## config.mk

```make
export PLATFORM = asap7
export DESIGN_NAME = vpifo_root_scheduler
export DESIGN_NICKNAME = d
export VERILOG_FILES = /design/src/rtl/vpifo_root_scheduler.sv
export SDC_FILE = /design/constraint.sdc
export NUM_CORES = 1
export LEC_CHECK = 0
export ABC_CLOCK_PERIOD_IN_PS = 728
export BUFFER_PORTS_ARGS = -buffer_cell BUFx2_ASAP7_75t_R
export CORE_AREA = 1 1 10.9 11.1
export CORNER = TC
export DETAILED_ROUTE_END_ITERATION = 16
export DIE_AREA = 0 0 11.9 12.1
export PLACE_DENSITY_LB_ADDON = 0.15
export SYNTH_ARGS = -nofsm -noshare
export SYNTH_HDL_FRONTEND = slang
export SYNTH_SLANG_ARGS = --single-unit
```

## constraint.sdc

```tcl
# times in ps, capacitances in fF
create_clock -name i_clk -period 728 [get_ports i_clk]
set_input_delay 182 -clock i_clk [delete_from_list [all_inputs] [get_ports i_clk]]
set_output_delay 182 -clock i_clk [all_outputs]
set_load 3 [all_outputs]
```

## src/rtl/vpifo_root_scheduler.sv

```systemverilog
// Root scheduler in front of the level-0 PIFO_SRAM node.
// Arbitrates push/pop per slot, tracks tree counts, returns pops.
//
// Ports:
//   i_clk, i_arst_n            clock, async active-low reset
//   s_push_*                   push request (valid/ready, tree, data)
//   s_pop_*                    pop request (valid/ready, tree)
//   m_pop_*                    pop result (valid pulse, data, tree, empty)
//   o_push_drop                accepted push discarded, tree full
//   o_push/o_pop/o_push_data   registered commands to level-0 node
//   o_tree_id                  tree id of issued command
//   i_pop_data                 level-0 node pop data
//   o_my_addr/o_level          node identity, tied to 0
//   o_occupancy                per-tree counts, tree k at [k*CNW +: CNW]
module vpifo_root_scheduler #(
  parameter int PTW      = 16,
  parameter int MTW      = 0,
  parameter int LEVEL    = 4,
  parameter int TREE_NUM = 4,
  parameter int TREE_CAP = 2 * ((1 << LEVEL) - 1),
  localparam int DW  = MTW + PTW,
  localparam int TW  = (TREE_NUM > 1) ? $clog2(TREE_NUM) : 1,
  localparam int CNW = $clog2(TREE_CAP + 1),
  localparam int LW  = (LEVEL > 1) ? $clog2(LEVEL) : 1
) (
  input  logic                    i_clk,
  input  logic                    i_arst_n,
  input  logic                    s_push_valid,
  output logic                    s_push_ready,
  input  logic [TW-1:0]           s_push_tree,
  input  logic [DW-1:0]           s_push_data,
  input  logic                    s_pop_valid,
  output logic                    s_pop_ready,
  input  logic [TW-1:0]           s_pop_tree,
  output logic                    m_pop_valid,
  output logic [DW-1:0]           m_pop_data,
  output logic [TW-1:0]           m_pop_tree,
  output logic                    m_pop_empty,
  output logic                    o_push_drop,
  output logic                    o_push,
  output logic                    o_pop,
  output logic [DW-1:0]           o_push_data,
  input  logic [DW-1:0]           i_pop_data,
  output logic [TW-1:0]           o_tree_id,
  output logic [LEVEL-2:0]        o_my_addr,
  output logic [LW-1:0]           o_level,
  output logic [TREE_NUM*CNW-1:0] o_occupancy
);

  localparam logic [CNW-1:0] CAP = CNW'(TREE_CAP);
  localparam logic [CNW-1:0] ONE = CNW'(1);

  typedef enum logic {
    S_IDLE = 1'b0,
    S_GAP  = 1'b1
  } state_t;

  typedef struct packed {
    logic          v;
    logic          e;
    logic [TW-1:0] tree;
  } pop_pipe_t;

  state_t         state_q;
  state_t         state_d;
  logic           prefer_pop;
  logic [CNW-1:0] cnt_q [TREE_NUM];
  pop_pipe_t      p1_q;
  pop_pipe_t      p2_q;

  logic           push_hs;
  logic           pop_hs;
  logic [CNW-1:0] push_cnt;
  logic [CNW-1:0] pop_cnt;
  logic           push_full;
  logic           pop_empty;

  assign o_my_addr = '0;
  assign o_level   = '0;

  assign push_cnt  = cnt_q[s_push_tree];
  assign pop_cnt   = cnt_q[s_pop_tree];
  assign push_full = (push_cnt == CAP);
  assign pop_empty = (pop_cnt == '0);
  assign push_hs   = s_push_valid & s_push_ready;
  assign pop_hs    = s_pop_valid & s_pop_ready;

  // Readies are gated by reset so nothing is granted while held.
  always_comb begin
    state_d      = state_q;
    s_pop_ready  = 1'b0;
    s_push_ready = 1'b0;
    unique case (state_q)
      S_IDLE: begin
        s_pop_ready  = i_arst_n & (~s_push_valid | prefer_pop);
        s_push_ready = i_arst_n & (~s_pop_valid | ~prefer_pop);
        if (pop_hs) state_d = S_GAP;
      end
      S_GAP: begin
        state_d = S_IDLE;
      end
    endcase
  end

  always_comb begin
    o_occupancy = '0;
    for (int k = 0; k < TREE_NUM; k++) begin
      o_occupancy[k*CNW +: CNW] = cnt_q[k];
    end
  end

  always_ff @(posedge i_clk or negedge i_arst_n) begin
    if (!i_arst_n) begin
      state_q     <= S_IDLE;
      prefer_pop  <= 1'b1;
      for (int k = 0; k < TREE_NUM; k++) cnt_q[k] <= '0;
      o_push      <= 1'b0;
      o_pop       <= 1'b0;
      o_push_data <= '0;
      o_tree_id   <= '0;
      o_push_drop <= 1'b0;
      p1_q        <= '0;
      p2_q        <= '0;
      m_pop_valid <= 1'b0;
      m_pop_empty <= 1'b0;
      m_pop_tree  <= '0;
      m_pop_data  <= '0;
    end else begin
      state_q     <= state_d;
      o_push      <= 1'b0;
      o_pop       <= 1'b0;
      o_push_data <= '0;
      o_tree_id   <= '0;
      o_push_drop <= 1'b0;
      if (push_hs) begin
        prefer_pop <= 1'b1;
        if (push_full) begin
          o_push_drop <= 1'b1;
        end else begin
          o_push             <= 1'b1;
          o_push_data        <= s_push_data;
          o_tree_id          <= s_push_tree;
          cnt_q[s_push_tree] <= push_cnt + ONE;
        end
      end
      if (pop_hs) begin
        prefer_pop <= 1'b0;
        if (!pop_empty) begin
          o_pop             <= 1'b1;
          o_tree_id         <= s_pop_tree;
          cnt_q[s_pop_tree] <= pop_cnt - ONE;
        end
      end
      // Result pipe: node answers in the cycle after o_pop.
      p1_q.v    <= pop_hs;
      p1_q.e    <= pop_hs & pop_empty;
      p1_q.tree <= pop_hs ? s_pop_tree : '0;
      p2_q      <= p1_q;
      m_pop_valid <= p2_q.v;
      m_pop_empty <= p2_q.v & p2_q.e;
      m_pop_tree  <= p2_q.v ? p2_q.tree : '0;
      if (!p2_q.v) m_pop_data <= '0;
      else if (p2_q.e) m_pop_data <= '1;
      else m_pop_data <= i_pop_data;
    end
  end

endmodule

```

==> out/qor.txt, run 1 <==
Peak VDD IR: 1.88 mV
Worst min path class: reg -> reg
Worst setup path startpoint: i_arst_n
Wl on M2: 358 um
Largest net degree at the start of global routing: 71
Vias/cell: 6.33
Leakage: 44.4 nW
Mean post-synth cell area: 0.143 um^2
Total global routing overflow: 0
Synthesis Warnings: 1
Cts hold-fix bufs: 0
Seq/Total Area, Yosys: 46.9%
Global Route Usage Sum: 9.74%
Starting Density: 57.6%
Num rows: 37
CTS tree: done
Top-level port count: 108
Post-synth ARST share: 100%
DR WL M3: 557 um
Number of port buffers: 102
Post-placement cell count: 613
First-pass GRT wire length: 1770 um
DRT Wirelength: 1110 um
RR Startpoint: p1_q[3]$_DFF_PN0_
Worst-skew pair later-pin latency: 66 ps
Initial drt markers: 127
Worst Min Path Start: p1_q[1]$_DFF_PN0_
HPWL after detailed placement: 848 um
Diode count: 0
CTS max path bufs: 2
Final setup TNS: 0 ps
CTS buffer count: 9
Fin crit share: 61.7%
Post-synthesis register bit count: 70
Dominant cell type by area after synthesis: DFFASRHQNx1
Horiz. Die Dim: 11.9 um
Commonest cells in the netlist: 76 x INVx1, 70 x DFFASRHQNx1, 34 x OA21x2
Worst Path Required: 546 ps
CP endpoint kind: output pin
Clk_skew: 7.20 ps
CP startpoint kind: input pin
Drt first pass iters: 3
Clk slew on worst S/H paths: 33 ps
Fin. Hold Viols: 0
Die Ht: 12.1 um
Vias in the first global route: 3835
Max_cap viols: 0
RD Place Congestion: 0.537
Run status: completed
Worst slew pin tran: 205 ps
# DRC: 0
Min cycle time layout: 449 ps
Placed inst area: 66.2 um^2
Worst setup path class: in -> out
Cell area after synthesis: 56.5 um^2
DR WL/cell: 1.77 um
Critical path fanouts, max: 4
Core Area: 98.2 um^2
Post-DRT Antenna Nets: 0
Non-filler cells, final: 628
Ranking of synthesized cells by area: DFFASRHQNx1 47%, OA21x2 6.1%, INVx1 5.9%
Root Driver: BUFx2
Final Slew Violations: 0
Via count: 3977
Area Overhead vs Synth: 19.9%
PD cells: 5750 nW/um^2
Endpoints failing setup: 0
Cell with the most instances after synthesis: INVx1
Post CTS Setup Buffer Count: 0
Synth top area share: 46.9%
CTS HTree Levels: 3
Peak Freq: 2230 MHz
Share of cells above drive strength 1: 38.4%
Fin area: 67.8 um^2
CP arrival: 267 ps
Die ar.: 144 um^2
Post-CTS Resized: 0
RSZ-0062 raised after global routing: no
Pwr Total: 0.390 mW
Post-synthesis cell count: 394
Final nets: 590
DR WL M4: 127 um
Slew Limit Headroom: 35.8%
Top_reg_cell synth: DFFASRHQNx1
Hold_ws: 40.2 ps
CTS sink count: 70
Post-synthesis cell type count: 34
kinds of logic after synthesis:
family	Yosys count	share of synthesized area, %
AOI/OAI and AO/OA	107	23.3
xor gates and xnor gates	6	1.70
buffers and inverters	107	11.6
DFF	70	46.9
other	2	0.155
and+or+nand+nor	102	16.3
registers in the layout, summed over array words and instances (netlist names):
name / cells
m_pop_data: 16
m_pop_empty: 1
m_pop_tree: 2
m_pop_valid: 1
o_occupancy: 20
o_pop: 1
o_push: 1
o_push_data: 16
o_push_drop: 1
o_tree_id: 2
p1_q: 4
p2_q: 4
prefer_pop: 1
worst max-delay path, stage by stage:
cell and delay (ps):
BUFx2 16, AND2x2 24, OA21x2 22, BUFx2 23
routing by layer:
metal  up-vias  global-route usage, %  share of wire [%]
M7           -                      0                  0
M6           0                      0                  0
M5           0                   4.60                6.2
M4          75                   2.93                 11
M3         272                   20.2                 50
M2        2124                   20.2                 32
M1        1506                      -                  -
report_power, final:
group | internal, mW | switching [mW]
sequential | 0.112 | 0.0169
combinational | 0.0800 | 0.105
clock | 0.0363 | 0.0398
layout by cell type (no fill, tap or decap), types with 3 or more instances in the layout:
cell type	instances
OA211x2	19
INVx1	76
NAND2x1	31
TIEHIx1	70
TIELOx1	5
AOI211x1	5
AND3x1	26
AND2x2	12
BUFx2	112
XNOR2x2	5
NAND3x1	3
AO21x1	14
AOI22x1	6
OA21x2	34
OR2x2	11
DFFASRHQNx1	70
AOI21x1	11
NOR2x1	15
OA31x2	7
BUFx10	3
final timing paths:
check                           slack, ps  depth (start not counted)                         to
max in group asynchronous             477                          2     prefer_pop$_DFFE_PN1P_
worst min register to register         40                          1          p2_q[1]$_DFF_PN0_
worst max register to register        384                          6  o_occupancy[16]$_DFF_PN0_
min in group asynchronous             168                          2  o_push_data[10]$_DFF_PN0_
worst max-delay path                  279                          4                s_pop_ready
worst min-delay path                   40                          1          p2_q[1]$_DFF_PN0_
cell type report:
class,count,area [um^2]
repair buffers,103,7.52
tie cells,75,3.28
well taps,74,2.16
clock buffers,14,1.52
clock inverters,1,0.102
multi-input cells,215,23.4
fillers,558,30.4
flip-flops and latches,70,26.5
inverters,76,3.32
per-stage QoR:
stage | utilization [%] | setup slack (ps)
2_1_floorplan | - | 297
3_3_place_gp | 67.4 | 223
3_5_place_dp | 67.4 | 219
4_1_cts | 69.1 | 278
5_1_grt | 69.1 | 275
6_report | 69.1 | 279
Note: power is estimated with default switching activity, not from simulation.
==> run 2, diff against run 1 <==
--- a/config.mk
+++ b/config.mk
@@ -5,12 +5,13 @@
 export SDC_FILE = /design/constraint.sdc
 export NUM_CORES = 1
 export LEC_CHECK = 0
-export ABC_CLOCK_PERIOD_IN_PS = 728
+export ABC_AREA = 1
+export ABC_CLOCK_PERIOD_IN_PS = 470
 export BUFFER_PORTS_ARGS = -buffer_cell BUFx2_ASAP7_75t_R
-export CORE_AREA = 1 1 10.9 11.1
+export CORE_AREA = 1 1 11.7 11.9
 export CORNER = TC
 export DETAILED_ROUTE_END_ITERATION = 16
-export DIE_AREA = 0 0 11.9 12.1
+export DIE_AREA = 0 0 12.7 12.9
 export PLACE_DENSITY_LB_ADDON = 0.15
 export SYNTH_ARGS = -nofsm -noshare
 export SYNTH_HDL_FRONTEND = slang
==> constraint.sdc (replaced) <==
# times in ps, capacitances in fF
create_clock -name i_clk -period 470 [get_ports i_clk]
set_input_delay 117.5 -clock i_clk [delete_from_list [all_inputs] [get_ports i_clk]]
set_output_delay 117.5 -clock i_clk [all_outputs]
set_load 3 [all_outputs]
==> out/qor.txt, run 2 <==
Run status: completed
Min cycle time layout: 390 ps
Worst reg2reg path depth: 8
DRT Wirelength: 1230 um
Total global routing overflow: 0
Global Route Usage Sum: 9.39%
Commonest cells after routing, fill and taps aside: 102 x BUFx2, 92 x INVx1, 70 x DFFASRHQNx1, 70 x TIEHIx1, 59 x NAND2x1
RD Place Congestion: 0.559
DR WL/cell: 1.71 um
# DRC: 0
CTS buffer count: 9
Post-synth ARST share: 100%
RSZ-0062 raised after global routing: no
Die Ht: 12.9 um
Core Area: 115 um^2
Final nets: 672
Worst Min Path Start: p1_q[1]$_DFF_PN0_
Hold depth: 1
Vias/cell: 5.86
CP Cell Sequence: BUFx2 -> BUFx3 -> NAND2x2 -> NOR2x1 -> INVx1 -> NAND3x1 -> INVx1 -> AOI21x1 -> AOI21x1 -> NAND2x1 -> NAND2x2
Cell with the most instances after synthesis: INVx1
Commonest cells in the netlist: 92 x INVx1, 70 x DFFASRHQNx1, 59 x NAND2x1
Final setup TNS: 0 ps
Clk pwr share: 21.1%
Critical path fanouts, max: 12
Die ar.: 164 um^2
Worst min path class: reg -> reg
Seq/Total Area, Yosys: 43.2%
Initial drt markers: 97
PD cells: 7960 nW/um^2
Peak VDD IR: 4.11 mV
Max FFs per register: 20
Clk_skew: 4.29 ps
Diode count: 0
Commonest non-fill, non-tap cell in the layout: BUFx2
Fin crit share: 83.0%
CP top delay family: simple AND/OR/NAND/NOR gates
Synth top area share: 43.2%
FILL cells: 643
Largest stage delay on the critical path: 46 ps
Vias in the first global route: 4090
Fin. Hold Viols: 0
Worst slew pin tran: 185 ps
Critical-path top delay cell: AOI21x1
First-pass GRT wire length: 1950 um
Root Driver: BUFx4
CP endpoint kind: flop
Share of cells above drive strength 1: 30.5%
Starting Density: 53.5%
Internal cell power: 0.322 mW
Ranking of synthesized cells by area: DFFASRHQNx1 43%, NAND2x1 8.4%, NOR2x1 8.0%
Leakage: 50.9 nW
Post-synthesis cell type count: 31
Drt first pass iters: 2
Dominant cell type by area after synthesis: DFFASRHQNx1
CTS sink count: 70
Critical R2R Capture: o_tree_id[1]$_DFF_PN0_
CTS HTree Levels: 3
Post-CTS Resized: 0
Cts hold-fix bufs: 0
CP bufs+invs: 4
Post CTS Setup Buffer Count: 0
Worst Path Required: 514 ps
Final Slew Violations: 0
Post-DRT Antenna Nets: 0
Via count: 4200
Worst-skew pair later-pin latency: 63 ps
Num rows: 40
Cell area after synthesis: 61.4 um^2
Sw frac: 46.0%
Top-level port count: 108
Switching power: 0.275 mW
Largest net degree at the start of global routing: 59
Horiz. Die Dim: 12.7 um
Flop2flop setup slack: 131 ps
Max_cap viols: 0
Register share of total power: 31.5%
RR Startpoint: o_occupancy[0]$_DFF_PN0_
Final setup margin: 79.9 ps
Comb pwr share: 47.4%
CP arrival: 434 ps
Top_reg_cell synth: DFFASRHQNx1
CTS max path bufs: 2
Peak Freq: 2560 MHz
Pre-CTS WS: 19.8 ps
Hold EP: p2_q[1]$_DFF_PN0_
Mean post-synth cell area: 0.135 um^2
HPWL after detailed placement: 970 um
Synthesis Warnings: 1
CTS tree: done
Number of port buffers: 102
Clk slew on worst S/H paths: 24 ps
Slew Limit Headroom: 42.3%
Area Overhead vs Synth: 22.3%
CP startpoint kind: input pin
Endpoints failing setup: 0
Post-synthesis cell count: 455
Worst setup path class: in -> reg
Post-synthesis register bit count: 70
## run 2: area by class of cell
| cell class | count | area [um^2] | share of cell area (%) |
|---|---|---|---|
| flip-flops and latches | 70 | 26.5 | 35.3 |
| well taps | 80 | 2.33 | 3.11 |
| inverters | 99 | 4.52 | 6.02 |
| multi-input cells | 267 | 28.3 | 37.6 |
| repair buffers | 110 | 8.19 | 10.9 |
| tie cells | 75 | 3.28 | 4.37 |
| clock inverters | 5 | 0.685 | 0.912 |
| clock buffers | 11 | 1.30 | 1.73 |
## run 2: logic make-up after synthesis
family,synth area share [%]
other cells,0.142
xor+xnor,1.83
simple gates,33.6
compound gates,10.6
flops,43.2
buf+inv,10.6
## run 2: worst max-delay path by stage
stage / start / endpoint / cells past startpoint
global placement: s_pop_tree[0] / o_occupancy[2]$_DFF_PN0_ / 11
finish: s_pop_tree[0] / o_occupancy[3]$_DFF_PN0_ / 11
floorplan: s_push_tree[0] / o_occupancy[0]$_DFF_PN0_ / 12
global route: s_pop_tree[0] / o_occupancy[2]$_DFF_PN0_ / 11
CTS: s_pop_tree[0] / o_occupancy[2]$_DFF_PN0_ / 11
detailed placement: s_pop_tree[0] / o_occupancy[2]$_DFF_PN0_ / 11
## run 2: worst register-to-register path: stages (launching register included)
cell	delay (ps)
DFFASRHQNx1	79
NOR2x1	21
OAI21x1	13
NAND2x1	27
INVx2	26
NAND2x1	28
OAI21x1	18
INVx1	60
AO22x1	49
## run 2: stage by stage
stage | std cells | power [mW] | instance area, um^2 | hold WS (ps) | util [%]
floorplan | 528 | 0.416 | 64.6 | 46.6 | -
global placement | 701 | 0.474 | 73.1 | 47.2 | 63.7
detailed placement | 701 | 0.475 | 73.1 | 47.4 | 63.7
CTS | 717 | 0.600 | 75.1 | 45.2 | 65.4
global route | 717 | 0.620 | 75.1 | 46.7 | 65.4
finish | 717 | 0.598 | 75.1 | 44.4 | 65.4
## run 2: per-layer routing
layer | wire length [um] | global-route usage (%) | share of wire (%)
M2 | 430 | 20.5 | 35
M3 | 626 | 19.9 | 51
M4 | 125 | 2.28 | 10
M5 | 46 | 3.23 | 3.7
M6 | 0 | 0 | 0
M7 | 0 | 0 | 0
## run 2: power groups by stage
stage	Sequential (mW)	Combinational (mW)	Clock, mW
5_1_grt	0.190	0.296	0.134
6_report	0.188	0.283	0.126
3_5_place_dp	0.192	0.283	0
3_3_place_gp	0.192	0.282	0
4_1_cts	0.188	0.284	0.128
2_1_floorplan	0.188	0.228	0
